Note: the PDK is modified. The flow below ran on ASAP7 with modified .lib files, in which the cells' delays, pin capacitances and power were randomly rescaled. The results are therefore not those of the original ASAP7. The other PDK files (.lef, .gds, wire RC) are unchanged.

--- config.mk ---
export PLATFORM = asap7
export DESIGN_NAME = uart_rx_frame_ctrl
export DESIGN_NICKNAME = d
export VERILOG_FILES = /design/src/rtl/uart_rx_frame_ctrl.sv
export SDC_FILE = /design/constraint.sdc
export NUM_CORES = 1
export LEC_CHECK = 0
export ABC_AREA = 1
export BC_NLDM_LIB_FILES = /design/modified/asap7sc7p5t_AO_RVT_FF_nldm_211120.lib /design/modified/asap7sc7p5t_INVBUF_RVT_FF_nldm_220122.lib /design/modified/asap7sc7p5t_OA_RVT_FF_nldm_211120.lib /design/modified/asap7sc7p5t_SIMPLE_RVT_FF_nldm_211120.lib /design/modified/asap7sc7p5t_SEQ_RVT_FF_nldm_220123.lib
export BUFFER_PORTS_ARGS = -buffer_cell BUFx3_ASAP7_75t_R
export CORE_ASPECT_RATIO = 1.2
export CORE_MARGIN = 1
export CORE_UTILIZATION = 52
export CORNER = BC
export CTS_CLUSTER_DIAMETER = 50
export CTS_CLUSTER_SIZE = 40
export DETAILED_ROUTE_END_ITERATION = 6
export PLACE_DENSITY = 0.74
export SLEW_MARGIN = 0
export SYNTH_ARGS = -nofsm -noshare
export SYNTH_HDL_FRONTEND = slang
export SYNTH_SLANG_ARGS = --single-unit
--- constraint.sdc ---
# times in ps, capacitances in fF
create_clock -name clk -period 440 [get_ports clk]
set_clock_uncertainty 15 [all_clocks]
set_input_delay 88 -clock clk [delete_from_list [all_inputs] [get_ports clk]]
set_output_delay 88 -clock clk [all_outputs]
set_load 5 [all_outputs]
--- src/rtl/uart_rx_frame_ctrl.sv ---
// Frame-level receive controller: SOF/LEN/payload/XOR-checksum framing,
// buffered payload release on a valid/ready stream, fault flags and counters.
module uart_rx_frame_ctrl #(
  parameter logic [7:0] SOF_BYTE    = 8'h7E,
  parameter int         MAX_LEN     = 16,
  parameter int         TIMEOUT_CYC = 52080
) (
  input  logic        clk,
  input  logic        reset_n,
  input  logic        rx_valid,
  input  logic [7:0]  rx_byte,
  input  logic        rx_parity_error,
  output logic        out_valid,
  output logic [7:0]  out_data,
  output logic        out_last,
  input  logic        out_ready,
  output logic        frame_ok,
  output logic        frame_err,
  output logic [2:0]  err_code,
  output logic        busy,
  output logic [15:0] frame_cnt,
  output logic [15:0] err_cnt
);

  localparam int IW = (MAX_LEN > 1) ? $clog2(MAX_LEN) : 1;
  localparam int TW = $clog2(TIMEOUT_CYC + 1);
  localparam logic [TW-1:0] T_LAST = TW'(TIMEOUT_CYC - 1);
  localparam logic [7:0] MAXL = 8'(MAX_LEN);

  typedef enum logic [2:0] {
    S_IDLE,
    S_LEN,
    S_PAY,
    S_CSUM,
    S_DRAIN
  } state_t;

  state_t state_q, state_d;

  logic [7:0]    len_q;
  logic [7:0]    csum_q;
  logic [7:0]    wr_idx_q;
  logic [7:0]    rd_idx_q;
  logic [TW-1:0] gap_q;
  logic [7:0]    buf_mem [MAX_LEN];

  logic       in_frame;
  logic       take;
  logic       len_bad;
  logic [2:0] fault;
  logic       ev_ok;
  logic       ev_err;
  logic [2:0] ev_code;

  assign in_frame = (state_q == S_LEN) ||
                    (state_q == S_PAY) ||
                    (state_q == S_CSUM);
  assign take     = rx_valid && !rx_parity_error;
  assign len_bad  = (rx_byte == 8'd0) || (rx_byte > MAXL);

  // Parity beats a same-cycle byte; a same-cycle byte beats timeout.
  always_comb begin
    fault = 3'd0;
    if (rx_parity_error)
      fault = 3'd1;
    else if (!rx_valid && gap_q == T_LAST)
      fault = 3'd4;
  end

  always_ff @(posedge clk or negedge reset_n) begin
    if (!reset_n)
      state_q <= S_IDLE;
    else
      state_q <= state_d;
  end

  always_comb begin
    state_d = state_q;
    ev_ok   = 1'b0;
    ev_err  = 1'b0;
    ev_code = 3'd0;
    unique case (state_q)
      S_IDLE: begin
        if (rx_valid && rx_byte == SOF_BYTE)
          state_d = S_LEN;
      end
      S_LEN, S_PAY, S_CSUM: begin
        if (fault != 3'd0) begin
          ev_err  = 1'b1;
          ev_code = fault;
          state_d = S_IDLE;
        end else if (rx_valid) begin
          unique case (state_q)
            S_LEN: begin
              if (len_bad) begin
                ev_err  = 1'b1;
                ev_code = 3'd2;
                state_d = S_IDLE;
              end else begin
                state_d = S_PAY;
              end
            end
            S_PAY: begin
              if (wr_idx_q == len_q - 8'd1)
                state_d = S_CSUM;
            end
            default: begin
              if (rx_byte == csum_q) begin
                ev_ok   = 1'b1;
                state_d = S_DRAIN;
              end else begin
                ev_err  = 1'b1;
                ev_code = 3'd3;
                state_d = S_IDLE;
              end
            end
          endcase
        end
      end
      S_DRAIN: begin
        if (rx_valid) begin
          ev_err  = 1'b1;
          ev_code = 3'd5;
        end
        if (out_ready && out_last)
          state_d = S_IDLE;
      end
      default: state_d = S_IDLE;
    endcase
  end

  always_comb begin
    out_valid = (state_q == S_DRAIN);
    out_data  = 8'd0;
    out_last  = 1'b0;
    busy      = (state_q != S_IDLE);
    if (out_valid) begin
      out_data = buf_mem[rd_idx_q[IW-1:0]];
      out_last = (rd_idx_q == len_q - 8'd1);
    end
  end

  always_ff @(posedge clk or negedge reset_n) begin
    if (!reset_n) begin
      len_q    <= 8'd0;
      csum_q   <= 8'd0;
      wr_idx_q <= 8'd0;
      rd_idx_q <= 8'd0;
      gap_q    <= '0;
    end else begin
      if (in_frame && !rx_valid)
        gap_q <= gap_q + TW'(1);
      else
        gap_q <= '0;
      if (state_q == S_LEN && take) begin
        len_q    <= rx_byte;
        csum_q   <= rx_byte;
        wr_idx_q <= 8'd0;
      end
      if (state_q == S_PAY && take) begin
        csum_q   <= csum_q ^ rx_byte;
        wr_idx_q <= wr_idx_q + 8'd1;
      end
      if (state_q != S_DRAIN)
        rd_idx_q <= 8'd0;
      else if (out_ready)
        rd_idx_q <= rd_idx_q + 8'd1;
    end
  end

  // Payload storage needs no reset; contents are only read after a full frame.
  always_ff @(posedge clk) begin
    if (state_q == S_PAY && take)
      buf_mem[wr_idx_q[IW-1:0]] <= rx_byte;
  end

  always_ff @(posedge clk or negedge reset_n) begin
    if (!reset_n) begin
      frame_ok  <= 1'b0;
      frame_err <= 1'b0;
      err_code  <= 3'd0;
      frame_cnt <= 16'd0;
      err_cnt   <= 16'd0;
    end else begin
      frame_ok  <= ev_ok;
      frame_err <= ev_err;
      err_code  <= ev_code;
      if (ev_ok && frame_cnt != 16'hFFFF)
        frame_cnt <= frame_cnt + 16'd1;
      if (ev_err && err_cnt != 16'hFFFF)
        err_cnt <= err_cnt + 16'd1;
    end
  end

endmodule

--- asap7_excerpts/config.mk ---
# From asap7/config.mk (excerpt)
# A value set with ?= is a default, which the design's own settings replace.
export DONT_USE_CELLS          = *x1p*_ASAP7* *xp*_ASAP7*
export DONT_USE_CELLS          += SDF* ICG*
export IO_PLACER_H             ?= M4
export IO_PLACER_V             ?= M5
export PLACE_DENSITY ?= 0.60
export MIN_ROUTING_LAYER       ?= M2
export MIN_CLK_ROUTING_LAYER   ?= M4
export MAX_ROUTING_LAYER       ?= M7
--- asap7_excerpts/tech.lef ---
# From asap7/lef/asap7_tech_1x_201209.lef (excerpt)
LAYER M2
  TYPE ROUTING ;
  DIRECTION HORIZONTAL ;
  WIDTH 0.018 ;
  PITCH 0.045 0.036 ;
END M2
LAYER M3
  TYPE ROUTING ;
  DIRECTION VERTICAL ;
  PITCH 0.036 ;
  WIDTH 0.018 ;
END M3
LAYER M4
  TYPE ROUTING ;
  DIRECTION HORIZONTAL ;
  PITCH 0.048 ;
  WIDTH 0.024 ;
END M4
LAYER M5
  TYPE ROUTING ;
  DIRECTION VERTICAL ;
  PITCH 0.048 ;
  WIDTH 0.024 ;
END M5
LAYER M6
  TYPE ROUTING ;
  DIRECTION HORIZONTAL ;
  PITCH 0.064 ;
  WIDTH 0.032 ;
END M6
LAYER M7
  TYPE ROUTING ;
  DIRECTION VERTICAL ;
  PITCH 0.064 ;
  WIDTH 0.032 ;
  TYPE ROUTING ;
  DIRECTION VERTICAL ;
END M7
# From asap7/lef/asap7sc7p5t_28_R_1x_220121a.lef (excerpt)
SITE asap7sc7p5t
  CLASS CORE ;
  SIZE 0.054 BY 0.270 ;
END asap7sc7p5t
--- asap7_excerpts/setRC.tcl ---
# From asap7/setRC.tcl (excerpt)
# Resistance in kohm and capacitance in fF, per um of wire. Final timing uses extracted values instead.
set_layer_rc -layer M2 -resistance 4.62311E-02 -capacitance 1.84542E-01
set_layer_rc -layer M3 -resistance 3.63251E-02 -capacitance 1.53955E-01
set_layer_rc -layer M4 -resistance 2.03083E-02 -capacitance 1.89434E-01
set_layer_rc -layer M5 -resistance 1.93005E-02 -capacitance 1.71593E-01
set_layer_rc -layer M6 -resistance 1.18619E-02 -capacitance 1.76146E-01
set_layer_rc -layer M7 -resistance 1.25311E-02 -capacitance 1.47030E-01
set_wire_rc -signal -resistance 3.23151E-02 -capacitance 1.73323E-01
set_wire_rc -clock -resistance 5.13971E-02 -capacitance 1.44549E-01
--- asap7_excerpts/modified/cells.lib ---
/* Modified .lib (not the original ASAP7 values) */
/* An excerpt, not the whole library; the values are the modified ones that the flow read. It holds,
   for a selection of cell families, the type with the most total area after synthesis of run 1. It
   also covers part of the worst setup path after synthesis of run 1. Delay tables are given for
   some arcs of that path, cut to the rows and columns near its slews and loads. Where several
   tables fit an arc's edges, the slowest sets its delay; tables that set no delay on this path are
   left out. The other tables are samples, cut to their first index points. All files have the units
   and conditions of the first. Other cells, attributes and tables are omitted. */
/* /design/modified/asap7sc7p5t_AO_RVT_FF_nldm_211120.lib (modified) */
library (asap7sc7p5t_AO_RVT_FF_nldm_211120) {
  delay_model : table_lookup;
  capacitive_load_unit (1,ff);
  leakage_power_unit : "1pW";
  time_unit : "1ps";
  voltage_unit : "1V";
  nom_voltage : 0.77;
  lu_table_template (delay_template_7x7_x1) {
    variable_1 : input_net_transition;
    variable_2 : total_output_net_capacitance;
  }
  cell (AO21x1_ASAP7_75t_R) {
    area : 0.08748;
    leakage_power () {
      value : 123.843;
    }
    pin (Y) {
      direction : output;
      function : "(A1 * A2) + (B)";
      max_capacitance : 46.08;
    }
    pin (A1) {
      direction : input;
      capacitance : 0.601408;
    }
    pin (A2) {
      direction : input;
      capacitance : 0.615148;
    }
    pin (B) {
      direction : input;
      capacitance : 0.615429;
    }
  }
  cell (AO221x1_ASAP7_75t_R) {
    area : 0.1458;
    pin (Y) {
      direction : output;
      function : "(A1 * A2) + (B1 * B2) + (C)";
      max_capacitance : 46.08;
      timing () {
        related_pin : "A2";
        timing_sense : positive_unate;
        timing_type : combinational;
        when : "(A1 * B1 * !B2 * !C)";
        cell_fall (delay_template_7x7_x1) {
          index_1 ("5, 10, 20");
          index_2 ("0.72, 1.44");
          values ( \
            "34.3821, 38.5523", \
            "36.0833, 40.2775", \
            "39.0367, 43.2263" \
          );
        }
      }
    }
    pin (A1) {
      direction : input;
      capacitance : 0.508666;
    }
    pin (A2) {
      direction : input;
      capacitance : 0.475506;
    }
    pin (B1) {
      direction : input;
      capacitance : 0.553322;
    }
    pin (B2) {
      direction : input;
      capacitance : 0.521458;
    }
    pin (C) {
      direction : input;
      capacitance : 0.51838;
    }
  }
}
/* /design/modified/asap7sc7p5t_INVBUF_RVT_FF_nldm_220122.lib (modified) */
library (asap7sc7p5t_INVBUF_RVT_FF_nldm_211120) {
  lu_table_template (delay_template_7x7_x1) {
    variable_1 : input_net_transition;
    variable_2 : total_output_net_capacitance;
  }
  cell (BUFx2_ASAP7_75t_R) {
    area : 0.0729;
    leakage_power () {
      value : 117.421;
    }
    pin (Y) {
      direction : output;
      function : "A";
      max_capacitance : 92.16;
      timing () {
        related_pin : "A";
        timing_sense : positive_unate;
        timing_type : combinational;
        cell_fall (delay_template_7x7_x1) {
          index_1 ("10, 20, 40, 80, 160");
          index_2 ("2.88, 5.76, 11.52");
          values ( \
            "19.8319, 24.186, 32.1669", \
            "23.4363, 27.7935, 35.7259", \
            "29.0528, 33.5586, 41.5952", \
            "36.8781, 41.508, 49.7671", \
            "47.7348, 52.7847, 61.207" \
          );
        }
      }
    }
    pin (A) {
      direction : input;
      capacitance : 0.744384;
    }
  }
  cell (INVx1_ASAP7_75t_R) {
    area : 0.04374;
    leakage_power () {
      value : 59.0353;
    }
    pin (Y) {
      direction : output;
      function : "!A";
      max_capacitance : 46.08;
      timing () {
        related_pin : "A";
        timing_sense : negative_unate;
        timing_type : combinational;
        cell_fall (delay_template_7x7_x1) {
          index_1 ("80, 160, 320");
          index_2 ("5.76, 11.52");
          values ( \
            "50.5902, 75.3097", \
            "65.0981, 98.6025", \
            "83.7561, 128.585" \
          );
        }
      }
    }
    pin (A) {
      direction : input;
      capacitance : 0.69739;
    }
  }
}
/* /design/modified/asap7sc7p5t_OA_RVT_FF_nldm_211120.lib (modified) */
library (asap7sc7p5t_OA_RVT_FF_nldm_211120) {
  lu_table_template (delay_template_7x7_x1) {
    variable_1 : input_net_transition;
    variable_2 : total_output_net_capacitance;
  }
  power_lut_template (power_template_7x7_x1) {
    variable_1 : input_transition_time;
    variable_2 : total_output_net_capacitance;
  }
  cell (OA21x2_ASAP7_75t_R) {
    area : 0.10206;
    leakage_power () {
      value : 248.625;
    }
    pin (Y) {
      direction : output;
      function : "(A1 * B) + (A2 * B)";
      max_capacitance : 92.16;
      timing () {
        related_pin : "A2";
        timing_sense : positive_unate;
        timing_type : combinational;
        cell_fall (delay_template_7x7_x1) {
          index_1 ("10, 20, 40");
          index_2 ("1.44, 2.88");
          values ( \
            "21.214, 24.0374", \
            "24.6938, 27.531", \
            "30.1348, 33.0902" \
          );
        }
      }
      internal_power () {
        related_pin : "B";
        when : "(!A1 * A2)";
        rise_power (power_template_7x7_x1) {
          index_1 ("5, 10");
          index_2 ("1.44, 2.88, 5.76");
          values ( \
            "0.307329, 0.321551, 0.3374", \
            "0.298978, 0.312257, 0.328948" \
          );
        }
      }
    }
    pin (A1) {
      direction : input;
      capacitance : 0.723478;
    }
    pin (A2) {
      direction : input;
      capacitance : 0.758733;
    }
    pin (B) {
      direction : input;
      capacitance : 0.744496;
    }
  }
}
/* /design/modified/asap7sc7p5t_SIMPLE_RVT_FF_nldm_211120.lib (modified) */
library (asap7sc7p5t_SIMPLE_RVT_FF_nldm_250407) {
  lu_table_template (delay_template_7x7) {
    variable_1 : input_net_transition;
    variable_2 : total_output_net_capacitance;
  }
  power_lut_template (power_template_7x7) {
    variable_1 : input_transition_time;
    variable_2 : total_output_net_capacitance;
  }
  cell (AND3x1_ASAP7_75t_R) {
    area : 0.08748;
    cell_leakage_power : 105.106;
    leakage_power () {
      value : 105.106;
    }
    pin (Y) {
      direction : output;
      function : "(A * B * C)";
      max_capacitance : 46.08;
      timing () {
        related_pin : "A";
        timing_sense : positive_unate;
        timing_type : combinational;
        cell_rise (delay_template_7x7) {
          index_1 ("5, 10");
          index_2 ("0.72, 1.44, 2.88");
          values ( \
            "32.7102, 38.0264, 47.1042", \
            "35.3179, 40.6046, 49.6683" \
          );
        }
      }
    }
    pin (A) {
      direction : input;
      capacitance : 0.725187;
    }
    pin (B) {
      direction : input;
      capacitance : 0.679816;
    }
    pin (C) {
      direction : input;
      capacitance : 0.716413;
    }
  }
  cell (NAND2x1_ASAP7_75t_R) {
    area : 0.08748;
    cell_leakage_power : 132.171;
    leakage_power () {
      value : 132.171;
    }
    pin (Y) {
      direction : output;
      function : "(!A) + (!B)";
      max_capacitance : 46.08;
      timing () {
        related_pin : "A";
        timing_sense : negative_unate;
        timing_type : combinational;
        cell_rise (delay_template_7x7) {
          index_1 ("5, 10, 20");
          index_2 ("0.72, 1.44");
          values ( \
            "11.3998, 14.3431", \
            "13.8092, 16.7701", \
            "18.0726, 21.5956" \
          );
        }
      }
      internal_power () {
        related_pin : "B";
        rise_power (power_template_7x7) {
          index_1 ("5, 10");
          index_2 ("0.72, 1.44, 2.88");
          values ( \
            "0.429927, 0.470049, 0.50676", \
            "0.392119, 0.426929, 0.467418" \
          );
        }
      }
    }
    pin (A) {
      direction : input;
      capacitance : 1.46741;
    }
    pin (B) {
      direction : input;
      capacitance : 1.46955;
    }
  }
  cell (NOR2x1_ASAP7_75t_R) {
    area : 0.08748;
    cell_leakage_power : 60.0935;
    leakage_power () {
      value : 60.0935;
    }
    pin (Y) {
      direction : output;
      function : "(!A * !B)";
      max_capacitance : 46.08;
      timing () {
        related_pin : "B";
        timing_sense : negative_unate;
        timing_type : combinational;
        cell_rise (delay_template_7x7) {
          index_1 ("10, 20, 40");
          index_2 ("5.76, 11.52");
          values ( \
            "41.6112, 71.2861", \
            "47.9622, 77.6957", \
            "60.4811, 90.683" \
          );
        }
      }
    }
    pin (A) {
      direction : input;
      capacitance : 1.49253;
    }
    pin (B) {
      direction : input;
      capacitance : 1.51274;
    }
  }
  cell (OR4x1_ASAP7_75t_R) {
    area : 0.10206;
    cell_leakage_power : 140.678;
    leakage_power () {
      value : 140.678;
    }
    pin (Y) {
      direction : output;
      function : "(A) + (B) + (C) + (D)";
      max_capacitance : 46.08;
      timing () {
        related_pin : "A";
        timing_sense : positive_unate;
        timing_type : combinational;
        cell_rise (delay_template_7x7) {
          index_1 ("5, 10, 20");
          index_2 ("0.72, 1.44");
          values ( \
            "15.5064, 18.7081", \
            "17.722, 20.9275", \
            "20.7761, 24.0456" \
          );
        }
      }
    }
    pin (A) {
      direction : input;
      capacitance : 0.670069;
    }
    pin (B) {
      direction : input;
      capacitance : 0.625918;
    }
    pin (C) {
      direction : input;
      capacitance : 0.624581;
    }
    pin (D) {
      direction : input;
      capacitance : 0.643052;
    }
  }
  cell (TIEHIx1_ASAP7_75t_R) {
    area : 0.04374;
    cell_leakage_power : 2.30049;
    leakage_power () {
      value : 2.30049;
    }
    pin (H) {
      direction : output;
      function : "1";
    }
  }
  cell (XOR2x2_ASAP7_75t_R) {
    area : 0.16038;
    cell_leakage_power : 424.267;
    leakage_power () {
      value : 424.267;
    }
    pin (Y) {
      direction : output;
      function : "(A * !B) + (!A * B)";
      max_capacitance : 92.16;
      timing () {
        related_pin : "A";
        timing_sense : non_unate;
        timing_type : combinational;
        cell_rise (delay_template_7x7) {
          index_1 ("5, 10, 20");
          index_2 ("1.44, 2.88");
          values ( \
            "38.4923, 42.8002", \
            "40.9374, 45.2522", \
            "45.1897, 49.5082" \
          );
        }
      }
    }
    pin (A) {
      direction : input;
      capacitance : 0.936076;
    }
    pin (B) {
      direction : input;
      capacitance : 1.01684;
    }
  }
}
/* /design/modified/asap7sc7p5t_SEQ_RVT_FF_nldm_220123.lib (modified) */
library (asap7sc7p5t_SEQ_RVT_FF_nldm_220123) {
  lu_table_template (delay_template_7x7) {
    variable_1 : input_net_transition;
    variable_2 : total_output_net_capacitance;
  }
  power_lut_template (passive_power_template_7x1) {
    variable_1 : input_transition_time;
  }
  cell (DFFASRHQNx1_ASAP7_75t_R) {
    area : 0.37908;
    pin (QN) {
      direction : output;
      function : "IQN";
      max_capacitance : 46.08;
      timing () {
        related_pin : "CLK";
        timing_sense : non_unate;
        timing_type : rising_edge;
        cell_fall (delay_template_7x7) {
          index_1 ("5, 10");
          index_2 ("0.72, 1.44, 2.88");
          values ( \
            "44.5573, 49.3377, 57.0431", \
            "46.4266, 51.213, 58.9193" \
          );
        }
      }
    }
    pin (CLK) {
      direction : input;
      capacitance : 0.457868;
    }
    pin (D) {
      direction : input;
      capacitance : 0.56732;
    }
    pin (RESETN) {
      direction : input;
      capacitance : 0.730647;
    }
    pin (SETN) {
      direction : input;
      capacitance : 1.05966;
    }
    ff (IQN,IQNN) {
      clear : "!SETN";
      clocked_on : "CLK";
      next_state : "!D";
      preset : "!RESETN";
    }
  }
  cell (DFFHQNx1_ASAP7_75t_R) {
    area : 0.2916;
    leakage_power () {
      value : 250.159;
    }
    pin (QN) {
      direction : output;
      function : "IQN";
      max_capacitance : 46.08;
    }
    pin (CLK) {
      direction : input;
      capacitance : 0.475029;
      internal_power () {
        when : "(!D * !QN)";
        fall_power (passive_power_template_7x1) {
          index_1 ("5, 10");
          values ( \
            "0.912422, 0.905057" \
          );
        }
      }
    }
    pin (D) {
      direction : input;
      capacitance : 0.565429;
    }
    ff (IQN,IQNN) {
      clocked_on : "CLK";
      next_state : "!D";
    }
  }
}
Results with the modified .lib:
# After elaboration in Yosys (flattened, before gate mapping)
# Memories as Yosys holds them, arrays and structs flattened.
# Cells that the tools add are included.
[word_totals] output_inout_bits=48 ff_bits=88 mem_count=1 ramBits=128 in_bits=13 wordCells=100
[op_classes] bitwise=1 mux=41 n_reduce_logical=23 add_sub_neg=6 eq_ne=16 n_lt_le_gt_ge=1
[mem_list] name="buf_mem" words=16 word_bits=8 read_ports=1 rd_clocked_by_memory_dff=0 wr=1 line="45" rtl="logic [7:0] buf_mem [MAX_LEN];"
[op_table] operator="8-bit two-way mux" n=7
[op_table] operator="16-bit by 1-bit adder with 16-bit output (second input constant)" n=3
[op_table] operator="16-bit inequality test (second input constant)" n=2
[op_table] operator="3-bit two-way mux" n=10
[op_table] operator="8-bit == test" n=3
[op_table] operator="8-bit by 1-bit adder with 8-bit output (second input constant)" n=2
[op_table] operator="16-bit == test (second input constant)" n=1
[op_table] operator="16-bit two-way mux" n=1
[op_table] operator="1-bit two-way mux" n=13
[op_table] operator="3-bit case mux with 2 select lines" n=2
[op_table] operator="1-bit logical AND" n=9
[op_table] operator="3-bit case mux with 3 select lines" n=1
[op_table] operator="8-bit by 7-bit == test with 1-bit output (second input constant)" n=1
[op_table] operator="8-bit by 5-bit greater-than comparator with 1-bit output (second input constant)" n=1
[op_table] operator="8-bit logical NOT" n=1
[op_table] operator="2-bit two-way mux" n=4
[op_table] operator="8-bit by 1-bit subtractor with 8-bit output (second input constant)" n=1
[op_table] operator="8-bit XOR" n=1
[op_table] operator="3-bit by 2-bit == test with 1-bit output (second input constant)" n=2
[op_table] operator="3-bit inequality test (second input constant)" n=2
[op_table] operator="3-bit nonzero test" n=2
[op_table] operator="4-bit inequality test (second input constant)" n=1
[op_table] operator="1-bit case mux with 2 select lines" n=2
[op_table] operator="2-bit case mux with 2 select lines" n=1
[op_table] operator="other kinds (11)" n=15

# Longest topological paths before layout
# Gate-level depths: netlist of run 1.
[logic_depth] depth_word=8 depth_mapped=14 depth_no_buf=14

# Worst setup path after synthesis of run 1
# Ideal clock, no wire load.
[synth_timing] kind="register to output" start="reg rd_idx_q[1]" end="out out_data[2]" required_ps=337.0 arrival_time_ps=351.4 n_path_buf=2 stages_incl_launch_ff=8 setup_slack_ps=-14.4 path_cell_list="DFFASRHQNx1 -> BUFx2 -> NOR2x1 -> INVx1 -> BUFx2 -> OA21x2 -> AO221x1 -> AOI21x1"
[synth_via] elab_chain_cells=2
[synth_lines] element="start, declared" line="43" rtl="logic [7:0] rd_idx_q;"
[synth_lines] element="start signal, assigned" line="167" rtl="rd_idx_q <= rd_idx_q + 8'd1;"
[synth_lines] element="memory read 16 x 8 bit"
[synth_lines] element="8-bit two-way mux" line="137" rtl="if (out_valid) begin"
[synth_lines] element="end, declared" line="14" rtl="output logic [7:0] out_data,"
# No other way between the ends.

# Worst setup path after layout of run 1
[layout_timing] start="reg len_q[2]" end="out out_last"
[layout_via] elab_chain_cells=3
[layout_lines] element="start, declared" line="40" rtl="logic [7:0] len_q;"
[layout_lines] element="start signal, assigned" line="156" rtl="len_q <= rx_byte;"
[layout_lines] element="8-bit by 1-bit subtractor with 8-bit output" line="139" rtl="out_last = (rd_idx_q == len_q - 8'd1);"
[layout_lines] element="8-bit == test" line="139"
[layout_lines] element="1-bit two-way mux" line="137"
[layout_lines] element="end, declared" line="15" rtl="output logic out_last,"
# No other way between the ends.

# Cells and area after synthesis of run 1, for the excerpt's cell types
[synth_cell_usage] cell="DFFHQNx1" n=128 total_area_um2=37.325
[synth_cell_usage] cell="DFFASRHQNx1" n=88 total_area_um2=33.359
[synth_cell_usage] cell="OA21x2" n=187 total_area_um2=19.085
[synth_cell_usage] cell="NAND2x1" n=216 total_area_um2=18.896
[synth_cell_usage] cell="AO21x1" n=120 total_area_um2=10.498
[synth_cell_usage] cell="INVx1" n=128 total_area_um2=5.599
[synth_cell_usage] cell="XOR2x2" n=32 total_area_um2=5.132
[synth_cell_usage] cell="BUFx2" n=68 total_area_um2=4.957
[synth_cell_usage] cell="NOR2x1" n=42 total_area_um2=3.674
[synth_cell_usage] cell="OR4x1" n=31 total_area_um2=3.164
[synth_cell_usage] cell="AO221x1" n=16 total_area_um2=2.333
[synth_cell_usage] cell="AND3x1" n=14 total_area_um2=1.225
[synth_cell_usage] cell="TIEHIx1" n=1 total_area_um2=0.044
[synth_cell_usage] cell="types not in the excerpt (30)" n=173 total_area_um2=20.908
[synth_cell_usage] cell="total" n=1244 total_area_um2=166.197

# Worst setup path after synthesis of run 1, arc by arc
# Ideal clock, no wire load.
[synth_path_start] kind="register to output" launch_clk_at_ps=0.0
[synth_arcs] cell="DFFASRHQNx1" pins="CLK -> QN" edges="rise -> fall" in_slew_ps=0.0 fanout=1 load_cap_fF=0.74 cell_delay_ps=42.8
[synth_arcs] cell="BUFx2" pins="A -> Y" edges="fall -> fall" in_slew_ps=17.7 fanout=7 load_cap_fF=7.73 cell_delay_ps=29.7
[synth_arcs] cell="NOR2x1" pins="B -> Y" edges="fall -> rise" in_slew_ps=25.4 fanout=8 load_cap_fF=9.54 cell_delay_ps=70.9
[synth_arcs] cell="INVx1" pins="A -> Y" edges="rise -> fall" in_slew_ps=119.2 fanout=10 load_cap_fF=7.29 cell_delay_ps=65.4
[synth_arcs] cell="BUFx2" pins="A -> Y" edges="fall -> fall" in_slew_ps=84.7 fanout=10 load_cap_fF=7.59 cell_delay_ps=44.8
[synth_arcs] cell="OA21x2" pins="A2 -> Y" edges="fall -> fall" in_slew_ps=27.2 fanout=1 load_cap_fF=0.48 cell_delay_ps=24.7
[synth_arcs] cell="AO221x1" pins="A2 -> Y" edges="fall -> fall" in_slew_ps=7.2 fanout=1 load_cap_fF=1.20 cell_delay_ps=37.9
[synth_arcs] cell="AOI21x1" pins="A1 -> Y" edges="fall -> rise" in_slew_ps=19.4 fanout=1 load_cap_fF=5.00 cell_delay_ps=35.1
[synth_capture] arrival_time_ps=351.4 required_ps=337.0 setup_slack_ps=-14.4

Results with the modified .lib:
==> results of run 1 <==
-- Yosys cell counts (11+ instances only) --
| cell | n |
|---|---|
| NAND2x1 | 216 |
| OA21x2 | 187 |
| DFFHQNx1 | 128 |
| INVx1 | 128 |
| AO21x1 | 120 |
| DFFASRHQNx1 | 88 |
| BUFx2 | 68 |
| OAI21x1 | 48 |
| NOR2x1 | 42 |
| XOR2x2 | 32 |
| OR4x1 | 31 |
| AOI21x1 | 21 |
| AO221x1 | 16 |
| AND3x1 | 14 |
| NAND2x2 | 13 |
| OR5x1 | 13 |
| XNOR2x2 | 11 |
-- critical path, stage by stage (launching register included) --
cell	delay [ps]
DFFASRHQNx1	74
NAND3x2	43
XOR2x2	55
XOR2x2	46
OA21x2	21
AND5x2	60
BUFx3	23
-- placed cells by master (no fill, tap or decap), drive strengths merged --
cell	synthesis	layout
TIEHI	1	88
XNOR2	11	11
AO22	1	1
AOI21	21	21
DFFASRHQN	88	88
OA21	187	187
AND3	14	14
OR2	9	9
DFFHQN	128	128
OR3	7	7
BUF	74	181
XOR2	32	32
OA31	2	2
AND2	5	5
AO32	1	1
AOI22	2	2
OAI21	48	48
NAND2	229	229
INV	139	142
AOI221	1	1
AND5	1	1
AOI211	3	3
CKINVDC	0	1
AO221	16	16
OAI22	1	1
OR4	33	33
NOR2	44	44
OR5	13	13
OA211	8	8
NAND3	5	5
AO21	120	120
-- worst max path at each step --
stage / slack [ps] / from / endpoint
floorplan: -9 / rx_parity_error / buf_mem[10][5]
global placement: -3 / len_q[1] / out_last
detailed placement: -7 / len_q[1] / out_last
CTS: -73 / len_q[5] / out_last
global route: -73 / len_q[2] / out_last
finish: -64 / len_q[2] / out_last
-- layout make-up --
class,count,area [um^2],area share
multi-input cells,814,83.85,0.4467
flip-flops and latches,216,70.68,0.3766
repair buffers,172,16.69,0.08895
inverters,139,6.488,0.03457
well taps,144,4.199,0.02237
tie cells,88,3.849,0.02051
clock buffers,9,1.356,0.007224
clock inverters,4,0.5686,0.003030
-- power by group --
group	total [uW]	internal (uW)	switching [uW]
registers	974	916	58.3
logic	736	379	357
clock network	314	92.3	221
total	2020	1390	637
-- repair_timing --
action	4_1_cts	5_1_grt
pin swaps	27	24
hold buffers	0	1
setup buffers	22	12
cloned	8	1
resized for setup	41	7
hold endpoints to repair	0	1
endpoints found under the setup margin	10	16
-- per-layer routing --
layer | global-route usage | vias up | share of wire
M7 | 0 | - | 0
M6 | 0 | 0 | 0
M5 | 0.01473 | 0 | 0.018
M2 | 0.2232 | 6498 | 0.35
M1 | - | 4419 | -
M4 | 0.01793 | 54 | 0.080
M3 | 0.2412 | 545 | 0.55
-- logic make-up after synthesis --
| kind of cell | share of synthesized area |
|---|---|
| flops | 0.4253 |
| xor+xnor | 0.04149 |
| buf+inv | 0.07281 |
| simple gates | 0.2029 |
| compound gates | 0.2572 |
| other cells | 0.0002632 |
-- sequential cells by signal (all words and copies together), names as in the netlist --
signal,count
wr_idx_q,8
buf_mem,128
csum_q,8
len_q,8
err_code,3
gap_q,16
frame_err,1
frame_ok,1
state_q,3
rd_idx_q,8
err_cnt,16
frame_cnt,16
-- stage by stage --
step / hold WS [ps] / total power (uW)
2_1_floorplan: 33.80 / 1606
3_3_place_gp: 35.17 / 1694
3_5_place_dp: 36.82 / 1701
4_1_cts: 1.099 / 2007
5_1_grt: 9.915 / 2069
6_report: 13.20 / 2024
==> run_results.csv, run 1 <==
group,metric,value,unit
status,run_status,"finished, violations left",
status,violated_checks,"setup timing",
timing,postLayoutSetupSlackWorst,-63.60,ps
finish,final_cells,1586,
drt,detail-route-antenna-nets,0,
clock_tree,cts_num_sinks,216,
clock_tree,cts_root_buffer,"BUFx4",
hold_path,holdPathStages,3,
power,ir_drop,5.771,mV
global_route,grt-ovfl-total,0,
finish,final_core_util,0.5940,
timing,timing_worst_slew_pin_value,235.7,ps
timing,timing.fmax,1986,MHz
place,dp.cells,1531,
place,pre_cts_ws,-7.296,ps
timing,relSlewSlack,0.2633,
drt,routedWlPerCell,2.169,um
clock_tree,worst_setup_hold_path_clk_slew,37,ps
hold_path,worstHoldEndpoint,"rd_idx_q[4]",
finish,final_area,187.7,um^2
drt,detail_route.drc_violations,0,
hold_path,holdCritStartpoint,"out_ready",
timing,fin_tns_setup,-324.7,ps
drt,drt_wl_total,3440,um
place,placement.cell_area,180.5,um^2
floorplanning,top_level_ports,61,
drt,drt-m2-wl,1217,um
critical_path,worstReg2RegStart,"frame_cnt[2]",
hold_path,hold_path.class,"input port to flip-flop",
finish,areaGrowthSynthToFinish,12.93,%
logic_synthesis,synth_top_flop_cell,"DFFHQNx1",
power,power.leakage,0.2234,uW
finish,drive_gt1_frac,0.3294,
timing,grt_setup_unrepaired,"yes",
clock_tree,clock_tree_from_tritoncts,"built",
power,power.density_cell_area,10780,nW/um^2
critical_path,critPathMaxFanout,7,
drt,avgViaCountPerCell,7.261,
critical_path,crit_arrival,401,ps
clock_tree,cts_max_level,1,
drt,m4_wire_length,276,um
floorplanning,dieWidth,18.32,um
critical_path,rrSetupSlack,11,ps
global_route,number_of_global_route_vias_before_repair,10710,
critical_path,critical_path_class,"flip-flop to primary output",
logic_synthesis,synth-async-reset-ratio,0.4074,
floorplanning,fp.dieArea,395.4,um^2
critical_path,critical_path_required,337,ps
job,max_cap_viol_count,0,
place,dp_hpwl,2383,um
finish,antenna-diode-count,0,
floorplanning,floorplan.initialDensity,0.5260,
timing,final_period_minus_worst_setup_slack,503.6,ps
logic_synthesis,synth_largest_type_area_fraction,0.2246,
logic_synthesis,netlist_area,166.2,um^2
clock_tree,max-clock-path-buffers,3,
global_route,grt_first_pass_wirelength,5390,um
logic_synthesis,syn-instance-count,1244,
logic_synthesis,synth_seq_area_share,0.4253,
finish,num-nets-final,1453,
drt,m3WireLength,1882,um
floorplanning,die_h,21.58,um
critical_path,worstReg2RegEnd,"frame_cnt[4]",
timing,finalHoldViolCount,0,
global_route,grt_use_total,0.1035,
clock_tree,worstSkewPairLatency,81,ps
critical_path,startpoint_type,"flip-flop",
global_route,grt_max_degree,89,
critical_path,worst_setup_path_end_kind,"primary output",
logic_synthesis,postSynthRegisterBits,216,
logic_synthesis,synth_top_cells_by_area,"DFFHQNx1 22%, DFFASRHQNx1 20%, OA21x2 11%",
floorplanning,fp.coreArea,316.0,um^2
timing,setup_viol,9,
drt,vias,11520,
floorplanning,std_cell_rows,72,
place,place.port_buffers,60,
drt,drt_first_iter_violations,261,
clock_tree,numCtsBuffers,9,
place,gp_congestion,0.5661,
logic_synthesis,synthDominantAreaCellType,"DFFHQNx1",
logic_synthesis,yosysWarnings,1,
timing,layout_worst_path_cycle_share,1.145,
critical_path,worst_r2r_path_depth,9,
timing,finalMaxSlewViolations,0,
logic_synthesis,synth.avg_cell_area,0.1336,um^2
logic_synthesis,ys_types,43,
finish,n_fill_cell,1627,
drt,drt_first_pass_iters,3,
Power figures use the tool's default switching activity.
==> run 2: changes to the inputs <==
--- a/config.mk
+++ b/config.mk
@@ -8,7 +8,7 @@
 export ABC_AREA = 1
 export BC_NLDM_LIB_FILES = /design/modified/asap7sc7p5t_AO_RVT_FF_nldm_211120.lib /design/modified/asap7sc7p5t_INVBUF_RVT_FF_nldm_220122.lib /design/modified/asap7sc7p5t_OA_RVT_FF_nldm_211120.lib /design/modified/asap7sc7p5t_SIMPLE_RVT_FF_nldm_211120.lib /design/modified/asap7sc7p5t_SEQ_RVT_FF_nldm_220123.lib
 export BUFFER_PORTS_ARGS = -buffer_cell BUFx3_ASAP7_75t_R
-export CORE_ASPECT_RATIO = 1.2
+export CORE_ASPECT_RATIO = 1.75
 export CORE_MARGIN = 1
 export CORE_UTILIZATION = 52
 export CORNER = BC
Results with the modified .lib:
==> run_results.csv, run 2 (synthesis gave the netlist of run 1 again) <==
group,metric,value,unit
critical_path,worst_r2r_path_depth,14,
critical_path,critPathMostFrequentCell,"BUFx3",
clock_tree,worst_setup_hold_path_clk_slew,25,ps
clock_tree,max-clock-path-buffers,3,
critical_path,rrSetupSlack,8,ps
clock_tree,cts_max_level,1,
global_route,grt-ovfl-total,0,
finish,num-nets-final,1458,
drt,routedWlPerCell,2.205,um
finish,layout_commonest_cell,"NAND2x1",
timing,final_period_minus_worst_setup_slack,504.7,ps
critical_path,cp_slowest_stage_delay,74,ps
finish,areaGrowthSynthToFinish,14.35,%
place,place.port_buffers,60,
status,violated_checks,"setup timing",
timing,timing_worst_slew_pin_value,227.9,ps
critical_path,critPathMaxFanout,3,
critical_path,crit_end,"out_last",
floorplanning,top_level_ports,61,
place,dp_hpwl,2523,um
timing,relSlewSlack,0.2878,
finish,drive_gt1_frac,0.3317,
drt,vias,11500,
clock_tree,cts_num_sinks,216,
drt,drt_first_pass_iters,4,
clock_tree,worstSkewPairLatency,71,ps
timing,grt_setup_unrepaired,"yes",
critical_path,worst_path_max_delay_cell,"DFFASRHQNx1",
clock_tree,cts_root_buffer,"BUFx8",
job,max_cap_viol_count,0,
global_route,grt_first_pass_wirelength,5536,um
timing,postLayoutSetupSlackWorst,-64.69,ps
finish,final_core_util,0.6017,
clock_tree,clock_tree_from_tritoncts,"built",
timing,finalMaxSlewViolations,0,
critical_path,critical_path_required,337,ps
floorplanning,fp.coreArea,315.8,um^2
finish,largest_reg_flops,128,
drt,drt_wl_total,3574,um
finish,n_fill_cell,1633,
drt,detail-route-antenna-nets,0,
critical_path,crit_arrival,402,ps
critical_path,startpoint_type,"flip-flop",
critical_path,critical_path_class,"flip-flop to primary output",
critical_path,critPathLaunch,"len_q[1]",
timing,layout_worst_path_cycle_share,1.147,
power,power.density_cell_area,11270,nW/um^2
timing,timing.fmax,1981,MHz
place,pre_cts_ws,-4.694,ps
drt,drt_first_iter_violations,301,
critical_path,worst_setup_path_end_kind,"primary output",
finish,area_of_the_multi_input_gates,83.79,um^2
floorplanning,dieWidth,15.51,um
global_route,grt_use_total,0.1063,
floorplanning,fp.dieArea,397.9,um^2
clock_tree,cts_hold_buffers,0,
power,power.leakage,0.2249,uW
drt,avgViaCountPerCell,7.096,
global_route,grt_max_degree,71,
hold_path,hold_path.class,"input port to async pin",
timing,setup_viol,9,
clock_tree,numCtsBuffers,9,
finish,regArea,70.68,um^2
finish,layout_common_cells,"215 x NAND2x1, 187 x OA21x2, 160 x BUFx3",
floorplanning,std_cell_rows,87,
global_route,number_of_global_route_vias_before_repair,10790,
status,run_status,"finished, violations left",
critical_path,worstReg2RegStart,"len_q[1]",
drt,detail_route.drc_violations,0,
critical_path,worstReg2RegEnd,"state_q[1]",
place,gp_congestion,0.5752,
power,ir_drop,5.152,mV
floorplanning,floorplan.initialDensity,0.5262,
critical_path,crit_chain,"BUFx3, NAND2x1, XOR2x2, OAI22x1, NOR2x1, OA21x2, AND5x2, BUFx3",
floorplanning,die_h,25.65,um
finish,antenna-diode-count,0,
timing,finalHoldViolCount,0,
## run 2: changes by cell type in the layout (fill, tap and decap cells not counted), sizes merged
cell,delta
BUF,+5
## run 2: worst min path at each step
stage / start / slack (ps) / endpoint
after floorplan: frame_cnt[11] / 34 / frame_cnt[11]
after global placement: frame_cnt[11] / 35 / frame_cnt[11]
after detailed placement: frame_cnt[11] / 36 / frame_cnt[11]
after CTS: out_ready / 14 / rd_idx_q[4]
after global routing: reset_n / 4 / frame_cnt[7]
final: reset_n / 3 / frame_cnt[7]
## run 2: final cells by class
type / count / share of cell area
Clock inverter: 4 / 0.002992
Inverter: 139 / 0.03437
Sequential cell: 216 / 0.3719
Clock buffer: 9 / 0.01289
Tie cell: 88 / 0.02025
Multi-Input combinational cell: 814 / 0.4409
Timing Repair Buffer: 177 / 0.08999
Tap cell: 174 / 0.02670
## run 2: critical path, delay by kind of cell (launching register included)
family | cells | cell delay [ps]
AOI/OAI and AO/OA | 2 | 40
xor gates and xnor gates | 1 | 60
buffers and inverters | 2 | 50
DFF | 1 | 74
and+or+nand+nor | 3 | 106
## run 2: per-layer routing
metal | up-vias | GRT usage | routed length, um
M6 | 2 | 0 | 0
M3 | 514 | 0.2658 | 2125
M7 | - | 0 | 5
M2 | 6497 | 0.2059 | 1135
M5 | 2 | 0.01897 | 79
M4 | 59 | 0.01413 | 228
M1 | 4429 | - | -
## run 2: repair_timing
item,in CTS,in global routing
endpoints found under the hold margin,0,0
resized for setup,34,13
setup endpoints to repair,9,18
setup buffers,14,14
pin swaps,24,26
cloned,6,2
## run 2: per-stage QoR
| step | total power (uW) | area (um^2) | hold slack, ps | std cells | TNS, ps |
|---|---|---|---|---|---|
| 5_1_grt | 2188 | 190.1 | 4.180 | 1621 | -339.8 |
| 2_1_floorplan | 1606 | 170.4 | 33.80 | 1331 | -51.07 |
| 4_1_cts | 2126 | 188.6 | 14.24 | 1609 | -286.3 |
| 3_5_place_dp | 1731 | 182.8 | 35.74 | 1576 | -25.54 |
| 3_3_place_gp | 1724 | 182.8 | 35.42 | 1576 | -5.708 |
| 6_report | 2141 | 190.1 | 2.576 | 1621 | -226.4 |
## run 2: power by group
group	internal [uW]	total (uW)	switching [uW]
Clock	172	411	240
Combinational	395	753	358
Sequential	915	977	62.0
==> run 3: changes to the inputs <==
--- a/config.mk
+++ b/config.mk
@@ -8,14 +8,16 @@
 export ABC_AREA = 1
 export BC_NLDM_LIB_FILES = /design/modified/asap7sc7p5t_AO_RVT_FF_nldm_211120.lib /design/modified/asap7sc7p5t_INVBUF_RVT_FF_nldm_220122.lib /design/modified/asap7sc7p5t_OA_RVT_FF_nldm_211120.lib /design/modified/asap7sc7p5t_SIMPLE_RVT_FF_nldm_211120.lib /design/modified/asap7sc7p5t_SEQ_RVT_FF_nldm_220123.lib
 export BUFFER_PORTS_ARGS = -buffer_cell BUFx3_ASAP7_75t_R
+export CELL_PAD_IN_SITES_DETAIL_PLACEMENT = 1
+export CELL_PAD_IN_SITES_GLOBAL_PLACEMENT = 1
 export CORE_ASPECT_RATIO = 1.75
 export CORE_MARGIN = 1
-export CORE_UTILIZATION = 52
+export CORE_UTILIZATION = 45
 export CORNER = BC
 export CTS_CLUSTER_DIAMETER = 50
 export CTS_CLUSTER_SIZE = 40
 export DETAILED_ROUTE_END_ITERATION = 6
-export PLACE_DENSITY = 0.74
+export PLACE_DENSITY_LB_ADDON = 0.1
 export SLEW_MARGIN = 0
 export SYNTH_ARGS = -nofsm -noshare
 export SYNTH_HDL_FRONTEND = slang
Results with the modified .lib:
==> run_results.csv, run 3 (synthesis gave the netlist of run 1 again) <==
group,metric,value,unit
status,run_status,"finished, violations left",
status,violated_checks,"setup timing",
timing,timing_worst_slew_pin_value,284.9,ps
finish,n_fill_cell,2524,
power,power.leakage,0.2216,uW
critical_path,worst_setup_path_end_kind,"primary output",
clock_tree,worstSkewPairLatency,73,ps
drt,routedWlPerCell,2.388,um
finish,drive_gt1_frac,0.3250,
floorplanning,top_level_ports,61,
timing,timing.fmax,1986,MHz
timing,grt_setup_unrepaired,"yes",
floorplanning,std_cell_rows,93,
finish,num-nets-final,1445,
floorplanning,die_h,27.42,um
timing,finalMaxSlewViolations,0,
floorplanning,floorplan.initialDensity,0.4573,
drt,avgViaCountPerCell,7.027,
finish,antenna-diode-count,0,
finish,layout_common_cells,"214 x NAND2x1, 187 x OA21x2, 147 x BUFx3",
place,gp_congestion,0.5612,
clock_tree,cts_num_sinks,216,
global_route,grt-ovfl-total,0,
floorplanning,fp.dieArea,453.2,um^2
global_route,number_of_global_route_vias_before_repair,11220,
clock_tree,clock_tree_from_tritoncts,"built",
drt,detail-route-antenna-nets,0,
power,net-switching-power,666.8,uW
power,internal-power,1464,uW
finish,largest_reg_flops,128,
drt,vias,11380,
drt,drt_first_pass_iters,4,
clock_tree,worst_setup_hold_path_clk_slew,24,ps
power,seq_power_share,0.456,
drt,drt_first_iter_violations,237,
timing,finalHoldViolCount,0,
global_route,grt_first_pass_wirelength,6022,um
drt,drt_wl_total,3868,um
timing,timing.hold.ws,9.456,ps
finish,layout_commonest_cell,"NAND2x1",
finish,final_core_util,0.5197,
timing,setup_viol,9,
critical_path,crit_arrival,400,ps
power,power.density_cell_area,11290,nW/um^2
clock_tree,max-clock-path-buffers,3,
power,clockPowerShare,0.197,
critical_path,critical_path_class,"flip-flop to primary output",
clock_tree,numCtsBuffers,9,
place,dp_hpwl,2737,um
clock_tree,cts_root_buffer,"BUFx8",
hold_path,hold_path.class,"input port to async pin",
global_route,grt_max_degree,70,
job,max_cap_viol_count,0,
global_route,grt_use_total,0.1040,
drt,detail_route.drc_violations,0,
place,pre_cts_ws,-1.824,ps
power,ir_drop,4.354,mV
finish,areaGrowthSynthToFinish,13.63,%
timing,postLayoutSetupSlackWorst,-63.48,ps
power,gate_power_share,0.347,
critical_path,critical_path_required,337,ps
timing,layout_worst_path_cycle_share,1.144,
floorplanning,fp.coreArea,363.4,um^2
critical_path,critPathMaxFanout,6,
floorplanning,dieWidth,16.53,um
timing,relSlewSlack,0.1097,
timing,final_period_minus_worst_setup_slack,503.5,ps
clock_tree,cts_max_level,1,
place,place.port_buffers,60,
critical_path,startpoint_type,"flip-flop",
power,switching_share,0.3129,
run 3: changes by cell type in the layout (fill, tap and decap cells not counted), sizes merged:
cell and change:
BUF -13
run 3: per-stage QoR:
| step | setup TNS [ps] | cell area, um^2 | total power, uW | std cells |
|---|---|---|---|---|
| 2_1_floorplan | -51.07 | 170.4 | 1606 | 1331 |
| 3_3_place_gp | -2.921 | 182.5 | 1717 | 1581 |
| 3_5_place_dp | -2.609 | 182.5 | 1722 | 1581 |
| 4_1_cts | -288.5 | 187.4 | 2128 | 1608 |
| 5_1_grt | -312.3 | 188.9 | 2185 | 1620 |
| 6_report | -293.5 | 188.9 | 2131 | 1620 |
run 3: worst max-delay path: stages, from the launching register on:
cell and delay, ps:
DFFASRHQNx1 71, NAND3x2 42, XOR2x2 58, XOR2x2 50, OA21x2 22, AND5x2 60
BUFx3 23
run 3: final timing paths:
| check | startpoint | endpoint | slack, ps | cells after the start |
|---|---|---|---|---|
| min in group clk | out_ready | rd_idx_q[4] | 16 | 2 |
| hold reg to reg | frame_cnt[11] | frame_cnt[11] | 36 | 1 |
| hold / removal | reset_n | frame_cnt[5] | 9 | 2 |
| max in group asynchronous | reset_n | state_q[0] | 263 | 3 |
| setup / recovery | len_q[2] | out_last | -63 | 6 |
| setup reg to reg | state_q[2] | buf_mem[11][3] | 12 | 10 |
run 3: layout make-up:
cell class                      instances  area, um^2  share of cell area
Inverter                              139       6.415             0.03397
Clock inverter                          4      0.5686            0.003011
Clock buffer                            9       2.449             0.01297
Tie cell                               88       3.849             0.02038
Multi-Input combinational cell        814       83.91              0.4443
Timing Repair Buffer                  164       15.56             0.08237
Tap cell                              186       5.424             0.02872
Sequential cell                       216       70.68              0.3743
run 3: routing by layer:
layer,up-vias,GRT usage,wire [um]
M7,-,0,0
M6,0,0,0
M5,0,0.01676,71
M4,54,0.01407,157
M3,298,0.2593,2316
M2,6629,0.2029,1324
M1,4403,-,-
run 3: repair_timing:
item | CTS | global route
setup endpoints to repair | 9 | 17
hold buffers | 0 | 1
pin swaps | 21 | 17
resized for setup | 23 | 9
setup buffers | 11 | 10
hold endpoints to repair | 0 | 2
gates cloned | 3 | 2
run 3: power by group through the flow:
stage	Clock, uW	Sequential, uW	Combinational, uW
after floorplan	0	1010	599
after global placement	0	1010	709
after detailed placement	0	1010	714
after CTS	423	976	729
after global routing	442	977	767
final	420	972	739
